File: src/rtl/result_uart_tx_pkg.sv
// Shared definitions for the result UART transmitter: FSM encoding and default bit period.
package result_uart_tx_pkg;

    typedef enum logic [1:0] {
        StIdle  = 2'd0,
        StStart = 2'd1,
        StData  = 2'd2,
        StStop  = 2'd3
    } tx_state_e;

    localparam int unsigned DEFAULT_CLK_DIV = 434;
    localparam int unsigned BAUD_CNT_W      = 16;

endpackage

File: src/rtl/result_uart_tx_if.sv
// Byte handshake between the result mux (master) and the UART transmitter (slave).
interface result_uart_tx_if;

    logic [7:0] data_in;
    logic       data_valid;
    logic       data_ready;

    modport master (output data_in, output data_valid, input data_ready);
    modport slave  (input data_in, input data_valid, output data_ready);

endinterface

File: src/rtl/result_uart_tx_byte_fifo.sv
// Small byte FIFO with extra-MSB pointers; the head entry is always visible on dout.
module result_uart_tx_byte_fifo #(
    parameter int unsigned FIFO_LOG2 = 2
) (
    input  logic       clk,
    input  logic       reset,
    input  logic       push,
    input  logic [7:0] din,
    input  logic       pop,
    output logic [7:0] dout,
    output logic       full,
    output logic       empty
);

    localparam int unsigned DEPTH = 2 ** FIFO_LOG2;

    logic [7:0]         r_mem [DEPTH];
    logic [FIFO_LOG2:0] r_wr_ptr;
    logic [FIFO_LOG2:0] r_rd_ptr;
    logic               w_do_push;
    logic               w_do_pop;

    assign full  = (r_wr_ptr[FIFO_LOG2] != r_rd_ptr[FIFO_LOG2]) &&
                   (r_wr_ptr[FIFO_LOG2-1:0] == r_rd_ptr[FIFO_LOG2-1:0]);
    assign empty = (r_wr_ptr == r_rd_ptr);

    // Full is judged on registered pointers, so a same-cycle pop never admits a push.
    assign w_do_push = push && !full;
    assign w_do_pop  = pop && !empty;

    always_ff @(posedge clk or posedge reset) begin
        if (reset) begin
            r_wr_ptr <= '0;
            r_rd_ptr <= '0;
        end else begin
            if (w_do_push) r_wr_ptr <= r_wr_ptr + 1'b1;
            if (w_do_pop)  r_rd_ptr <= r_rd_ptr + 1'b1;
        end
    end

    always_ff @(posedge clk) begin
        if (w_do_push) r_mem[r_wr_ptr[FIFO_LOG2-1:0]] <= din;
    end

    assign dout = r_mem[r_rd_ptr[FIFO_LOG2-1:0]];

endmodule

File: src/rtl/result_uart_tx.sv
// UART 8N1 transmitter for datapath result bytes, fed through a small FIFO.
module result_uart_tx
    import result_uart_tx_pkg::*;
#(
    parameter int unsigned CLK_DIV   = DEFAULT_CLK_DIV,
    parameter int unsigned FIFO_LOG2 = 2
) (
    input  logic               clk,
    input  logic               reset,
    result_uart_tx_if.slave    bus,
    output logic               tx,
    output logic               busy,
    output logic               overflow
);

    localparam logic [BAUD_CNT_W-1:0] BAUD_LAST = BAUD_CNT_W'(CLK_DIV - 1);

    tx_state_e             r_state, w_state_d;
    logic [BAUD_CNT_W-1:0] r_baud, w_baud_d;
    logic [2:0]            r_bit_idx, w_bit_idx_d;
    logic [7:0]            r_shreg, w_shreg_d;
    logic                  r_tx, w_tx_d;
    logic                  r_overflow;
    logic                  w_fifo_full;
    logic                  w_fifo_empty;
    logic                  w_pop;
    logic [7:0]            w_fifo_dout;
    logic                  w_baud_done;

    result_uart_tx_byte_fifo #(
        .FIFO_LOG2 (FIFO_LOG2)
    ) u_fifo (
        .clk   (clk),
        .reset (reset),
        .push  (bus.data_valid),
        .din   (bus.data_in),
        .pop   (w_pop),
        .dout  (w_fifo_dout),
        .full  (w_fifo_full),
        .empty (w_fifo_empty)
    );

    assign bus.data_ready = !w_fifo_full;
    assign w_baud_done    = (r_baud == BAUD_LAST);

    always_comb begin
        w_state_d   = r_state;
        w_shreg_d   = r_shreg;
        w_bit_idx_d = r_bit_idx;
        w_pop       = 1'b0;
        w_tx_d      = 1'b1;
        unique case (r_state)
            StIdle: begin
                if (!w_fifo_empty) begin
                    w_pop     = 1'b1;
                    w_shreg_d = w_fifo_dout;
                    w_state_d = StStart;
                end
            end
            StStart: begin
                w_tx_d = 1'b0;
                if (w_baud_done) begin
                    w_state_d   = StData;
                    w_bit_idx_d = '0;
                end
            end
            StData: begin
                w_tx_d = r_shreg[0];
                if (w_baud_done) begin
                    w_shreg_d   = {1'b0, r_shreg[7:1]};
                    w_bit_idx_d = r_bit_idx + 3'd1;
                    if (r_bit_idx == 3'd7) w_state_d = StStop;
                end
            end
            StStop: begin
                // Chain straight into the next start bit when more data is queued.
                if (w_baud_done) begin
                    if (!w_fifo_empty) begin
                        w_pop     = 1'b1;
                        w_shreg_d = w_fifo_dout;
                        w_state_d = StStart;
                    end else begin
                        w_state_d = StIdle;
                    end
                end
            end
            default: w_state_d = StIdle;
        endcase

        if (r_state == StIdle || w_state_d != r_state || w_baud_done) begin
            w_baud_d = '0;
        end else begin
            w_baud_d = r_baud + 1'b1;
        end
    end

    always_ff @(posedge clk or posedge reset) begin
        if (reset) begin
            r_state    <= StIdle;
            r_baud     <= '0;
            r_bit_idx  <= '0;
            r_shreg    <= '0;
            r_tx       <= 1'b1;
            r_overflow <= 1'b0;
        end else begin
            r_state   <= w_state_d;
            r_baud    <= w_baud_d;
            r_bit_idx <= w_bit_idx_d;
            r_shreg   <= w_shreg_d;
            r_tx      <= w_tx_d;
            if (bus.data_valid && !bus.data_ready) r_overflow <= 1'b1;
        end
    end

    assign tx       = r_tx;
    assign overflow = r_overflow;
    assign busy     = (r_state != StIdle) || !w_fifo_empty;

endmodule

File: src/flat_wrapper.sv
// flat-port wrapper written by rule: the top's interface ports become plain ports
module result_uart_tx_flat import result_uart_tx_pkg::*;
#(
    parameter int unsigned CLK_DIV   = DEFAULT_CLK_DIV,
    parameter int unsigned FIFO_LOG2 = 2
)
  (clk, reset, tx, busy, overflow, bus_data_in, bus_data_valid, bus_data_ready);
  result_uart_tx_if bus_i ();
  input  logic clk;
  input  logic reset;
  output logic tx;
  output logic busy;
  output logic overflow;
  input wire logic [$bits(bus_i.data_in)-1:0] bus_data_in;
  input wire logic [$bits(bus_i.data_valid)-1:0] bus_data_valid;
  output wire logic [$bits(bus_i.data_ready)-1:0] bus_data_ready;
  assign bus_i.data_in = bus_data_in;
  assign bus_i.data_valid = bus_data_valid;
  assign bus_data_ready = bus_i.data_ready;
  result_uart_tx #(.CLK_DIV(CLK_DIV), .FIFO_LOG2(FIFO_LOG2)) u_core (.clk(clk), .reset(reset), .bus(bus_i), .tx(tx), .busy(busy), .overflow(overflow));
endmodule
File: config.mk
export PLATFORM = ihp-sg13g2
export DESIGN_NAME = result_uart_tx_flat
export DESIGN_NICKNAME = d
export VERILOG_FILES = /design/src/rtl/result_uart_tx_pkg.sv /design/src/rtl/result_uart_tx_if.sv /design/src/rtl/result_uart_tx_byte_fifo.sv /design/src/rtl/result_uart_tx.sv /design/src/flat_wrapper.sv
export SDC_FILE = /design/constraint.sdc
export NUM_CORES = 1
export LEC_CHECK = 0
export BUFFER_PORTS_ARGS = -buffer_cell sg13g2_buf_2
export CAP_MARGIN = 5
export CORE_MARGIN = 22
export CORE_UTILIZATION = 60
export CTS_CLUSTER_SIZE = 5
export DETAILED_ROUTE_END_ITERATION = 10
export PLACE_DENSITY = 0.81
export SYNTH_ARGS = -nofsm -noshare
export SYNTH_HDL_FRONTEND = slang
export SYNTH_SLANG_ARGS = --single-unit
File: constraint.sdc
create_clock -name clk -period 1.3 [get_ports clk]
set_input_delay 0.26 -clock clk [delete_from_list [all_inputs] [get_ports clk]]
set_output_delay 0.26 -clock clk [all_outputs]
set_load 0.03 [all_outputs]
==> results of run 1 <==
-- logic make-up (layout without fill, tap and decap cells) --
family	count (synthesis)	count (layout)	share of synthesized area [%]
other	1	32	0.122
AND/OR/NAND/NOR	73	73	10.9
XOR/XNOR	26	26	6.32
multiplexers	54	54	19.1
buffers and inverters	27	111	3.71
AO/OA/AOI/OAI	20	20	3.31
flip-flops	69	69	56.6
-- critical path: cells and delay by family (launching register included) --
family        cells  cell delay (ns)
xor+xnor          1             0.14
flops             1             0.19
buf+inv           3             0.26
simple gates      1             0.15
-- placed cells by master, fill, tap and decap left out, types with 2 or more instances in the layout --
cell / Yosys / routed
a21oi_1: 5 / 5
a22oi_1: 2 / 2
buf_1: 6 / 41
buf_2: 5 / 22
buf_4: 1 / 3
buf_8: 2 / 21
dfrbpq_1: 69 / 63
dfrbpq_2: 0 / 6
inv_1: 13 / 24
mux2_1: 46 / 46
mux4_1: 8 / 8
nand2_1: 9 / 9
nand3_1: 8 / 8
nand4_1: 8 / 8
nor2_1: 29 / 28
nor2b_1: 3 / 3
nor3_2: 2 / 3
nor4_1: 4 / 2
nor4_2: 1 / 3
o21ai_1: 10 / 10
or2_1: 3 / 2
tiehi: 1 / 32
xnor2_1: 15 / 15
xor2_1: 11 / 11
-- through the flow --
step	power, uW	setup slack, ns	utilization, %	TNS (ns)
after floorplan	5900	0.0822	-	0
after global placement	6290	0.0274	66.9	0
after global routing	8440	-0.135	73.7	-0.282
after detailed placement	6380	0.0153	66.9	0
final	8070	-0.0384	73.7	-0.0384
after CTS	8020	0.00130	72.3	0
-- power breakdown --
part | switching, uW | internal, uW
clock network | 578 | 952
registers | 322 | 4010
logic | 866 | 1340
total | 1770 | 6310
-- cells in the mapped netlist --
cell type,count,area [um2]
a21o_1,2,25.4
a21oi_1,5,45.4
a221oi_1,1,14.5
a22oi_1,2,21.7
and2_1,1,9.07
buf_1,6,43.5
buf_2,5,45.4
buf_4,1,14.5
buf_8,2,47.2
dfrbpq_1,69,3380
inv_1,13,70.8
mux2_1,46,835
mux4_1,8,305
nand2_1,9,65.3
nand2b_1,1,9.07
nand3_1,8,72.6
nand3b_1,1,12.7
nand4_1,8,87.1
nor2_1,29,210
nor2b_1,3,27.2
nor3_1,2,18.1
nor3_2,2,32.7
nor4_1,4,43.5
nor4_2,1,21.8
o21ai_1,10,90.7
or2_1,3,27.2
or3_1,1,12.7
tiehi,1,7.26
xnor2_1,15,218
xor2_1,11,160
-- sequential cells by signal, indices dropped and copies added, names as in the netlist --
| signal | flops |
|---|---|
| u_core.r_bit_idx | 3 |
| u_core.overflow | 1 |
| u_core.r_shreg | 8 |
| u_core.u_fifo.r_wr_ptr | 3 |
| u_core.u_fifo.r_rd_ptr | 3 |
| u_core.u_fifo.r_mem | 32 |
| u_core.r_state | 2 |
| u_core.r_baud | 16 |
| u_core.tx | 1 |
-- final cells by class --
class,instances,share of cell area [%]
clock buffers,17,5.45
clock inverters,11,0.832
inverters,13,0.983
multi-input cells,173,33.4
flip-flops and latches,69,47.1
tie cells,32,3.23
repair buffers,70,8.95
-- final timing paths --
check | start | end | slack, ns | cells after the start
worst min-delay path | bus_data_valid | u_core.overflow$_DFFE_PP0P_ | 0.13 | 3
worst min register to register | u_core.overflow$_DFFE_PP0P_ | u_core.overflow$_DFFE_PP0P_ | 0.28 | 2
worst max register to register | u_core.u_fifo.r_rd_ptr[2]$_DFFE_PP0P_ | u_core.overflow$_DFFE_PP0P_ | 0.03 | 11
max in group asynchronous | reset | u_core.r_baud[12]$_DFF_PP0_ | 0.65 | 4
worst max-delay path | u_core.u_fifo.r_rd_ptr[2]$_DFFE_PP0P_ | bus_data_ready | -0.04 | 5
min in group asynchronous | reset | u_core.r_baud[0]$_DFF_PP0_ | 0.25 | 2
-- metal layers --
layer	track usage, %	wire, um	vias up
Metal5	0	0	-
Metal4	0	231	0
Metal3	9.70	3650	42
Metal2	17.0	4910	973
Metal1	-	-	1195
-- repair_timing --
item / in CTS / in global routing
setup buffers: 10 / 11
setup endpoints to repair: 2 / 55
pin swaps: 3 / 13
resized for setup: 3 / 19
==> impl_metrics.csv, run 1 <==
group,metric,value,unit
logic_synthesis,yosysUniqueCellTypes,30,
timing,relSlewSlack,83.8,%
grt,grt_pass1_wl,14.4,mm
final_layout,final_area,7200,um2
placement,place_congestion,0.481,
floorplan,taps,0,
placement,port_buffers,14,
floorplan,fp-row-count,26,
setup_path,startpoint_type,"flip-flop",
grt,grt_usage,6.45,%
flow_run,maxCapViolCount,0,
logic_synthesis,synth.avg_cell_area,22.1,um2
clock_tree,clock_sinks,69,
detailed_routing,remaining_drc_errors,0,
final_layout,drive_above_1_share,16.1,%
timing,fin_skew,0.00298,ns
clock_tree,clk_latency,0.33,ns
placement,hpwl,6.30,mm
detailed_routing,dr.pass1.iters,4,
final_layout,seqCellArea,3390,um2
detailed_routing,wirelength,8.79,mm
worst_hold_path,hold_path.class,"in2reg",
detailed_routing,antenna_left,0,
outcome,violations,"max-fanout violations, negative setup slack",
floorplan,chipWidth,144,um
power,power_per_cell_area,1120,nW/um2
placement,placed_area,6530,um2
clock_tree,cts_tree,"built",
timing,fin_ws,-0.0384,ns
final_layout,fin_nets,387,
detailed_routing,wl_per_cell,22.8,um
timing,fin_crit,1.34,ns
final_layout,final_cells,385,
setup_path,crit_fanout,2,
setup_path,crit_type,"reg2out",
grt,grt_pass1_vias,2302,
floorplan,dieArea,20700,um2
setup_path,cp.required,1.04,ns
setup_path,cpPeakStageDelay,0.19,ns
timing,slew_viol_final,0,
setup_path,crit_path_end_kind,"output port",
detailed_routing,vias_per_cell,5.74,
timing,worst_pin_slew,0.407,ns
detailed_routing,drtIter0Drc,124,
timing,timing.hold.ws,0.132,ns
clock_tree,cts-buffers-inserted,17,
logic_synthesis,ys_warn_count,1,
timing,fin_crit_sh,103,%
final_layout,num-fill-cells,385,
grt,grt_max_degree,17,
clock_tree,htreeDepth,4,
floorplan,dieHeight,144,um
logic_synthesis,ys_seq_area_share,56.6,%
clock_tree,path_clk_slew,0.03,ns
timing,drv_fanout,1,
power,peakVddDrop,8.94,mV
floorplan,ios,15,
outcome,status,"finished with violations",
setup_path,crit_arrival,1.08,ns
final_layout,multi_input_area,2410,um2
timing,setup_violations,1,
placement,place_inst,338,
power,p_leak,0.215,uW
timing,max_freq,747,MHz
clock_tree,hold_buffers,0,
clock_tree,root_buffer,"buf_4",
floorplan,core,9770,um2
detailed_routing,via_count,2210,
setup_path,path_cells,"xor2_1 > nand3b_1 > buf_2 > buf_1 > buf_4",
clock_tree,clock_path_buffers,2,
logic_synthesis,netlist_area,5970,um2
final_layout,area_delta_synth_final,20.5,%
grt,overflow,0,
timing,rsz0062_at_grt,"true",
logic_synthesis,ys_ff_latch,69,
timing,finalHoldViolCount,0,
final_layout,antenna_cells,0,
setup_path,critPathSlowestCell,"dfrbpq_2",
grt,grt_antenna_before_repair,0,
logic_synthesis,netlist_instances,270,
floorplan,initial_utilization,61.2,%
Power figures use the tool's default switching activity.
==> run 2, diff against run 1 <==
Settings changed: CORE_UTILIZATION 60 to 65, PLACE_DENSITY 0.81 to 0.87.
Clock period 1.3 ns to 1.73 ns, I/O delays scaled along.
==> run 2 against run 1 <==
  * The flow finishes with violations (max-fanout violations)
  * Routed wire length decreased by 5.5%
  * Utilization increased by 1.1 points
  * Flip-flop and latch count unchanged
  * Sequential share of layout area increased by 2.9 points
  * Setup slack improved by 0.25 ns
  * Clock skew about the same
  * Clock power decreased by 25%
  * Sequential power decreased by 24%
  * Combinational power decreased by 37%
  * First-iteration DRC count increased by 5.6%
==> impl_metrics.csv, run 2 (synthesis results as in run 1) <==
group,metric,value,unit
outcome,status,"finished with violations",
outcome,violations,"max-fanout violations",
floorplan,fp-row-count,25,
final_layout,antenna_cells,0,
floorplan,ios,15,
clock_tree,cts-buffers-inserted,17,
clock_tree,cts_setup_buffers,0,
timing,fin_crit,1.52,ns
timing,worst_pin_slew,0.659,ns
floorplan,chipWidth,140,um
detailed_routing,antenna_left,0,
final_layout,fin_nets,347,
power,peakVddDrop,7.05,mV
clock_tree,hold_buffers,0,
final_layout,area_delta_synth_final,13.0,%
floorplan,dieArea,19600,um2
setup_path,r2r_end,"u_core.u_fifo.r_mem[2][0]$_DFFE_PP_",
setup_path,reg2reg_from,"u_core.u_fifo.r_wr_ptr[1]$_DFFE_PP0P_",
floorplan,initial_utilization,66.2,%
clock_tree,clock_path_buffers,2,
detailed_routing,wl_per_cell,24.1,um
worst_hold_path,hp-start,"bus_data_valid",
detailed_routing,vias_per_cell,5.99,
clock_tree,clk_latency,0.33,ns
placement,place_congestion,0.478,
timing,finalHoldViolCount,0,
timing,relSlewSlack,73.7,%
setup_path,crit_path_end_kind,"flip-flop",
timing,setup_violations,0,
setup_path,crit_fanout,8,
clock_tree,htreeDepth,4,
worst_hold_path,min_to,"u_core.overflow$_DFFE_PP0P_",
setup_path,startpoint_type,"flip-flop",
detailed_routing,wirelength,8.30,mm
clock_tree,cts_tree,"built",
worst_hold_path,hold_depth,3,
timing,fin_tns_setup,0,ns
detailed_routing,dr.pass1.iters,4,
clock_tree,path_clk_slew,0.03,ns
timing,slew_viol_final,0,
final_layout,largest_register_ffs,32,
final_layout,final_cell_mix,"69 x dfrbpq_1, 46 x mux2_1, 32 x tiehi",
clock_tree,root_buffer,"buf_4",
detailed_routing,via_count,2068,
grt,grt_pass1_wl,13.5,mm
power,design_power_total,5820,uW
power,p_leak,0.192,uW
setup_path,cp.required,1.94,ns
timing,fin_crit_sh,88.0,%
setup_path,reg2reg_depth,4,
grt,grt_pass1_vias,2166,
timing,drv_fanout,1,
grt,overflow,0,
detailed_routing,remaining_drc_errors,0,
timing,fin_skew,0.00320,ns
final_layout,num-fill-cells,350,
flow_run,maxCapViolCount,0,
timing,rsz0062_at_grt,"false",
setup_path,crit_arrival,1.73,ns
floorplan,dieHeight,140,um
placement,port_buffers,14,
detailed_routing,drtIter0Drc,131,
timing,max_freq,657,MHz
floorplan,core,9030,um2
power,power_per_cell_area,862,nW/um2
clock_tree,cts_resized,0,
setup_path,reg2reg_setup_slack,0.21,ns
final_layout,final_common_cell,"dfrbpq_1",
grt,grt_max_degree,17,
floorplan,taps,0,
clock_tree,clock_sinks,69,
setup_path,crit_type,"reg2reg",
grt,grt_usage,6.29,%
placement,hpwl,6.05,mm
final_layout,drive_above_1_share,10.4,%
grt,grt_antenna_before_repair,0,
worst_hold_path,hold_path.class,"in2reg",
==> run 2: changes by cell type in the layout (fill, tap and decap cells not counted), moves of 2 or more <==
cell      delta
dfrbpq_1     +6
buf_2        -7
buf_1       -27
nor4_1       +2
dfrbpq_2     -6
nor4_2       -2
buf_8        -5
==> run 2: layer usage <==
metal   track usage (%)  part of all wire, %  wire (um)  vias up
Metal3             9.27                   40       3340       45
Metal4                0                  2.8        234        0
Metal1                -                    -          -     1112
Metal2             16.8                   57       4730      911
Metal5                0                    0          0        -
==> run 2: worst max path at each step <==
stage                                           to  cells after the start                             startpoint
2_1_floorplan        u_core.r_shreg[6]$_DFFE_PP0P_                      6            u_core.r_baud[11]$_DFF_PP0_
5_1_grt                                       busy                      4  u_core.u_fifo.r_rd_ptr[0]$_DFFE_PP0P_
3_5_place_dp   u_core.u_fifo.r_mem[2][0]$_DFFE_PP_                      4  u_core.u_fifo.r_wr_ptr[1]$_DFFE_PP0P_
6_report       u_core.u_fifo.r_mem[2][0]$_DFFE_PP_                      4  u_core.u_fifo.r_wr_ptr[1]$_DFFE_PP0P_
4_1_cts                                       busy                      4  u_core.u_fifo.r_rd_ptr[0]$_DFFE_PP0P_
3_3_place_gp   u_core.u_fifo.r_mem[2][4]$_DFFE_PP_                      4  u_core.u_fifo.r_wr_ptr[1]$_DFFE_PP0P_
==> run 2: critical path: stages (launching register included) <==
cell and delay, ns:
dfrbpq_1 0.24, xor2_1 0.16, nand3b_1 0.16, nand4_1 0.58, mux2_1 0.25
==> run 2: final cells by class <==
type                       count  area (um2)  share of cell area (%)
inverter                      13        70.8                    1.05
tie                           32         232                    3.44
clock inverter                11        59.9                   0.887
multi-input combinational    173        2360                    35.0
timing repair buffer          30         252                    3.74
sequential                    69        3380                    50.1
clock buffer                  17         392                    5.80
==> run 2: per-stage QoR <==
step / hold WS (ns) / setup slack [ns] / instance area (um2) / util [%] / cells
finish: 0.213 / 0.208 / 6750 / 74.8 / 345
global route: 0.204 / 0.0956 / 6750 / 74.8 / 345
CTS: 0.202 / 0.189 / 6750 / 74.8 / 345
detailed placement: 0.281 / 0.228 / 6300 / 69.8 / 317
global placement: 0.271 / 0.261 / 6300 / 69.8 / 317
floorplan: 0.268 / 0.512 / 6200 / - / 301
==> run 2: where the power goes <==
group	internal [uW]	switching (uW)
clock	715	433
sequential	3000	271
combinational	839	555
total	4560	1260
